### src/rtl/mem_stage_access.sv
`default_nettype none
// ============================================================================
// Module      : mem_stage_access
// Description : MEM pipeline stage - data-memory req/ack access, branch
//               resolution and the registered MEM->WB bundle.
// Revision    : 1.0 - initial release
// ============================================================================
module mem_stage_access #(
    parameter int ACK_TIMEOUT = 16,
    parameter int CNT_W       = 5
) (
    input  logic        clk,
    input  logic        reset,
    input  logic        ex_mem_valid,
    input  logic [74:0] ex_mem_bundle,
    output logic        mem_stall,
    output logic        branch_taken,
    output logic        dmem_req,
    output logic        dmem_we,
    output logic [31:0] dmem_addr,
    output logic [31:0] dmem_wdata,
    input  logic [31:0] dmem_rdata,
    input  logic        dmem_ack,
    output logic        mem_err,
    output logic        mem_wb_valid,
    output logic [70:0] mem_wb_bundle
);

    localparam logic [0:0]       C_ST_IDLE  = 1'b0;
    localparam logic [0:0]       C_ST_WAIT  = 1'b1;
    localparam logic [CNT_W-1:0] C_CNT_LAST = CNT_W'(ACK_TIMEOUT - 1);

    logic        w_reg_write;
    logic        w_mem_to_reg;
    logic        w_branch;
    logic        w_mem_read;
    logic        w_mem_write;
    logic [31:0] w_alu_result;
    logic        w_zero;
    logic [31:0] w_store_data;
    logic [4:0]  w_reg_dest;
    logic        w_memop;
    logic        w_aligned;
    logic        w_timeout_hit;

    logic [0:0]       state_q, state_d;
    logic [CNT_W-1:0] cnt_q, cnt_d;
    logic             req_q, req_d;
    logic             we_q, we_d;
    logic [31:0]      addr_q, addr_d;
    logic [31:0]      wdata_q, wdata_d;
    logic             err_q, err_d;
    logic             wbv_q, wbv_d;
    logic [70:0]      wbb_q, wbb_d;

    assign w_reg_write  = ex_mem_bundle[74];
    assign w_mem_to_reg = ex_mem_bundle[73];
    assign w_branch     = ex_mem_bundle[72];
    assign w_mem_read   = ex_mem_bundle[71];
    assign w_mem_write  = ex_mem_bundle[70];
    assign w_alu_result = ex_mem_bundle[69:38];
    assign w_zero       = ex_mem_bundle[37];
    assign w_store_data = ex_mem_bundle[36:5];
    assign w_reg_dest   = ex_mem_bundle[4:0];

    assign w_memop       = w_mem_read | w_mem_write;
    assign w_aligned     = (w_alu_result[1:0] == 2'b00);
    assign w_timeout_hit = (cnt_q == C_CNT_LAST);

    // Stall is released in the completion cycle so upstream advances on the
    // same edge the result is registered; reset forces it low immediately.
    assign mem_stall = ~reset &
                       (((state_q == C_ST_IDLE) & ex_mem_valid & w_memop & w_aligned) |
                        ((state_q == C_ST_WAIT) & ~dmem_ack & ~w_timeout_hit));

    assign branch_taken = ex_mem_valid & w_branch & w_zero;

    always_comb begin
        state_d = state_q;
        cnt_d   = cnt_q;
        req_d   = req_q;
        we_d    = we_q;
        addr_d  = addr_q;
        wdata_d = wdata_q;
        err_d   = err_q;
        wbv_d   = 1'b0;
        wbb_d   = wbb_q;
        case (state_q)
            C_ST_IDLE: begin
                if (ex_mem_valid) begin
                    if (!w_memop) begin
                        wbv_d = 1'b1;
                        wbb_d = {w_reg_write, w_mem_to_reg, 32'h0, w_alu_result, w_reg_dest};
                    end else if (!w_aligned) begin
                        err_d = 1'b1;
                        wbv_d = 1'b1;
                        wbb_d = {1'b0, w_mem_to_reg, 32'h0, w_alu_result, w_reg_dest};
                    end else begin
                        // A set mem_write wins when both read and write are flagged.
                        req_d   = 1'b1;
                        we_d    = w_mem_write;
                        addr_d  = w_alu_result;
                        wdata_d = w_store_data;
                        cnt_d   = '0;
                        state_d = C_ST_WAIT;
                    end
                end
            end
            C_ST_WAIT: begin
                if (dmem_ack) begin
                    req_d   = 1'b0;
                    wbv_d   = 1'b1;
                    wbb_d   = {w_reg_write, w_mem_to_reg, (we_q ? 32'h0 : dmem_rdata),
                               addr_q, w_reg_dest};
                    state_d = C_ST_IDLE;
                end else if (w_timeout_hit) begin
                    req_d   = 1'b0;
                    err_d   = 1'b1;
                    wbv_d   = 1'b1;
                    wbb_d   = {1'b0, w_mem_to_reg, 32'h0, addr_q, w_reg_dest};
                    state_d = C_ST_IDLE;
                end else begin
                    cnt_d = cnt_q + 1'b1;
                end
            end
            default: begin
                state_d = C_ST_IDLE;
                req_d   = 1'b0;
            end
        endcase
    end

    always_ff @(posedge clk or posedge reset) begin
        if (reset) begin
            state_q <= C_ST_IDLE;
            cnt_q   <= '0;
            req_q   <= 1'b0;
            we_q    <= 1'b0;
            addr_q  <= '0;
            wdata_q <= '0;
            err_q   <= 1'b0;
            wbv_q   <= 1'b0;
            wbb_q   <= '0;
        end else begin
            state_q <= state_d;
            cnt_q   <= cnt_d;
            req_q   <= req_d;
            we_q    <= we_d;
            addr_q  <= addr_d;
            wdata_q <= wdata_d;
            err_q   <= err_d;
            wbv_q   <= wbv_d;
            wbb_q   <= wbb_d;
        end
    end

    assign dmem_req      = req_q;
    assign dmem_we       = we_q;
    assign dmem_addr     = addr_q;
    assign dmem_wdata    = wdata_q;
    assign mem_err       = err_q;
    assign mem_wb_valid  = wbv_q;
    assign mem_wb_bundle = wbb_q;

endmodule
`default_nettype wire

### config.mk
export PLATFORM = ihp-sg13g2
export DESIGN_NAME = mem_stage_access
export DESIGN_NICKNAME = d
export VERILOG_FILES = /design/src/rtl/mem_stage_access.sv
export SDC_FILE = /design/constraint.sdc
export NUM_CORES = 1
export LEC_CHECK = 0
export ABC_AREA = 1
export BUFFER_PORTS_ARGS = -buffer_cell sg13g2_buf_2
export CAP_MARGIN = 30
export CORE_MARGIN = 25
export CORE_UTILIZATION = 48
export DETAILED_ROUTE_END_ITERATION = 8
export GPL_TIMING_DRIVEN = 0
export MAX_ROUTING_LAYER = Metal4
export PLACE_DENSITY = 0.78
export REMOVE_ABC_BUFFERS = 1
export SYNTH_ARGS = -nofsm -noshare
export SYNTH_HDL_FRONTEND = slang
export SYNTH_SLANG_ARGS = --single-unit
### constraint.sdc
create_clock -name clk -period 4.6 [get_ports clk]
set_clock_uncertainty 0.1 [all_clocks]
set_input_delay 1.38 -clock clk [delete_from_list [all_inputs] [get_ports clk]]
set_output_delay 1.38 -clock clk [all_outputs]
set_load 0.05 [all_outputs]
==> impl_results.md <==
- TNS Setup: 0 ns
- IO Pins: 252
- Top-area cell type share of the netlist area: approximately three fifths
- CORE AREA: roughly 0.025 mm²
- Failing checks: max-fanout violations
- # port buffers: between 200 and 300
- Number of fill cells in the layout: about 1200
- Post-synthesis sequential area ratio: around 60%
- CTS Root Cell: buf_8
- Library cells used by synthesis: 24
- Metal3 Wirelength: around 14000 µm
- Postcts setup bufs: 0
- Top cell type by total area after synthesis: dfrbpq_1
- Drt first pass iters: 4
- Crit path max fanout: 7
- CP Launch Type: input port
- Synth Warn #: 1
- End-of-flow core utilization: approximately 65%
- RSZ-0062 raised after global routing: no
- Relative slew slack: about nine tenths
- Non-Filler Instances: between 1000 and 1500
- Initial core utilization: ~49%
- Vias: between 5000 and 6000
- DIE AREA: approximately 0.044 mm²
- TritonCTS clock tree: done
- Detailed Route Iter0 Violations: between 200 and 250
- TritonCTS buffer count: between 40 and 50
- Leak: around 670 nW
- Remaining Overflow, GRT: 0
- Status: complete, but fails checks
- Max Freq: around 260 MHz
- DP Area: ~0.014 mm²
- Share of cells above drive strength 1: between 40 and 50%
- Worst IR drop on VDD: 7.38 mV
- Placed instance count: roughly 940
- Largest cells by area after synthesis: dfrbpq_1, nand2_2, nand2_1
- CTS resizes: 0
- Vias in the first global route: slightly below 6000
- X dimension of the die: roughly 210 µm
- Worst slew pin tran: 0.288 ns
- Sink Count: 145
- Die height: 209 µm
- # setup viols final: 0
- Critical path's largest stage delay: around 0.28 ns
- Metal2 WL: ~15000 µm
- Row Count: 41
- Final Hold Viols: 0
- Average wire per standard cell: 29.9 µm
- Post-Syn Area per Cell: between 15 and 20 µm²
- Initial antenna violation count: 0
- Synthesized area: ~0.012 mm²
- Crit path time final: between 3 and 4 ns
- Area Overhead vs Synth: 31.2%
- Cells after synthesis: 644
- Clock Latency Late Sink: approximately 0.37 ns
- Post-route cell area: about 0.016 mm²
- Post-route DRC: 0
- Total routed wirelength: 29900 µm
- Pin count of the biggest net entering global routing: 17
- #FFs+latches synth: ~150
- CP Capture Type: output port
- Mean number of vias per cell: between 5 and 6
- N_diodes: 0
- DP HPWL: 24000 µm
- Metal4 WL: around 270 µm
- Pwr per Cell Area: about 280 mW/mm²
- First-pass GRT wire length: roughly 44000 µm
- Clk buf depth: 3
- Synth Flop Type: dfrbpq_1
- Tapcell Cnt: 0
- CP Data Arrival Time: roughly 2.3 ns
- H-Tree Depth: 5
- CP required: 3.12 ns
- Tightest Hold Check Type: reg -> reg
- Final critical-path share of the clock period: roughly 83%
- CP cell instances: buf_2, nor2_2, inv_1, o21ai_1, nor2_1, nand3_1, nor2_1, buf_2
- Hold_ws: ~0.19 ns
- Cell with the most instances after synthesis: dfrbpq_1
- Critical path type: in -> out
- Max-capacitance violation count: 0
- Max-fanout violation count: 1
- Placer Congestion: between 0.7 and 0.8
- Commonest cells post-synth: dfrbpq_1, nand2_2, nand2_1, o21ai_1, nand3_1
- Antenna-violating nets left: 0
- Worst-path clk slew: about 0.03 ns
- Slew Viols, Final: 0
- Hold_buf cts: 0
- Nets: approximately 1100
- CP max-delay cell: nand3_1
- Gr usage total: 12.3%
-- worst paths after layout --
| path | startpoint | to | slack [ns] | depth (start not counted) |
|---|---|---|---|---|
| max | ex_mem_bundle[70] | mem_stall | 0.79 | 8 |
| max in group asynchronous | reset | mem_wb_bundle[40] | 2.53 | 5 |
| min | mem_wb_bundle[53] | mem_wb_bundle[53] | 0.19 | 2 |
| min in group asynchronous | reset | mem_wb_bundle[6] | 1.43 | 4 |
| min reg2reg | mem_wb_bundle[53] | mem_wb_bundle[53] | 0.19 | 2 |
| max reg2reg | state_q | mem_wb_bundle[42] | 1.90 | 14 |
-- critical path: cells and delay by family --
| family | cells | cell delay, ns |
|---|---|---|
| and+or+nand+nor | 4 | 0.56 |
| buffers and inverters | 3 | 0.29 |
| AOI/OAI and AO/OA | 1 | 0.11 |
-- area by class of cell --
cell class / instances / area (µm²) / area share [%]
clock buffers: 49 / 1500 / 9.43
clock inverters: 15 / 81.6 / 0.512
inverters: 43 / 236 / 1.48
multi-input cells: 416 / 4140 / 25.9
flip-flops and latches: 145 / 7100 / 44.5
repair buffers: 335 / 2890 / 18.1
-- cells by family (layout without fill, tap and decap cells) --
kind of cell           after synthesis  after routing  synth area share (%)
buffers and inverters               83            442                  7.51
AOI/OAI and AO/OA                   73             73                  5.48
DFF                                145            145                  58.5
and+or+nand+nor                    310            310                  23.6
muxes                               33             33                  4.93
-- routing by layer --
metal	vias to the layer above	global-route usage, %	share of wire (%)
Metal1	2882	-	-
Metal2	2540	20.8	51
Metal3	42	15.3	48
Metal4	0	0	0.91
Metal5	-	-	0
-- cells in the final DEF, fill, tap and decap left out, types with 3 or more instances in the layout --
| cell type | count |
|---|---|
| nand2_1 | 108 |
| a21oi_1 | 3 |
| buf_16 | 16 |
| nand2_2 | 140 |
| nor2_1 | 9 |
| buf_2 | 251 |
| nand3_1 | 43 |
| mux2_1 | 33 |
| o21ai_1 | 69 |
| inv_1 | 57 |
| buf_8 | 33 |
| dfrbpq_1 | 145 |
| buf_1 | 84 |
| nor2b_1 | 3 |
-- registers in the layout, summed over array words and instances (netlist names) --
signal and count:
mem_wb_valid 1, mem_wb_bundle 71, state_q 1, cnt_q 5, mem_err 1, dmem_req 1, dmem_we 1, dmem_wdata 32
dmem_addr 32
-- per-stage QoR --
step                      worst slack [ns]  power, mW
after floorplan                      0.439       2.72
after global placement              -0.832       3.03
after detailed placement             0.784       3.03
after CTS                            0.779       4.53
after global routing                 0.693       4.65
final                                0.793       4.50
-- where the power goes --
part / internal (mW) / switching [mW] / total, mW
clock network: 1.04 / 0.445 / 1.48
registers: 2.01 / 0.0950 / 2.11
logic: 0.269 / 0.639 / 0.908
total: 3.32 / 1.18 / 4.50
No activity file was read; power rests on OpenSTA's default activity.
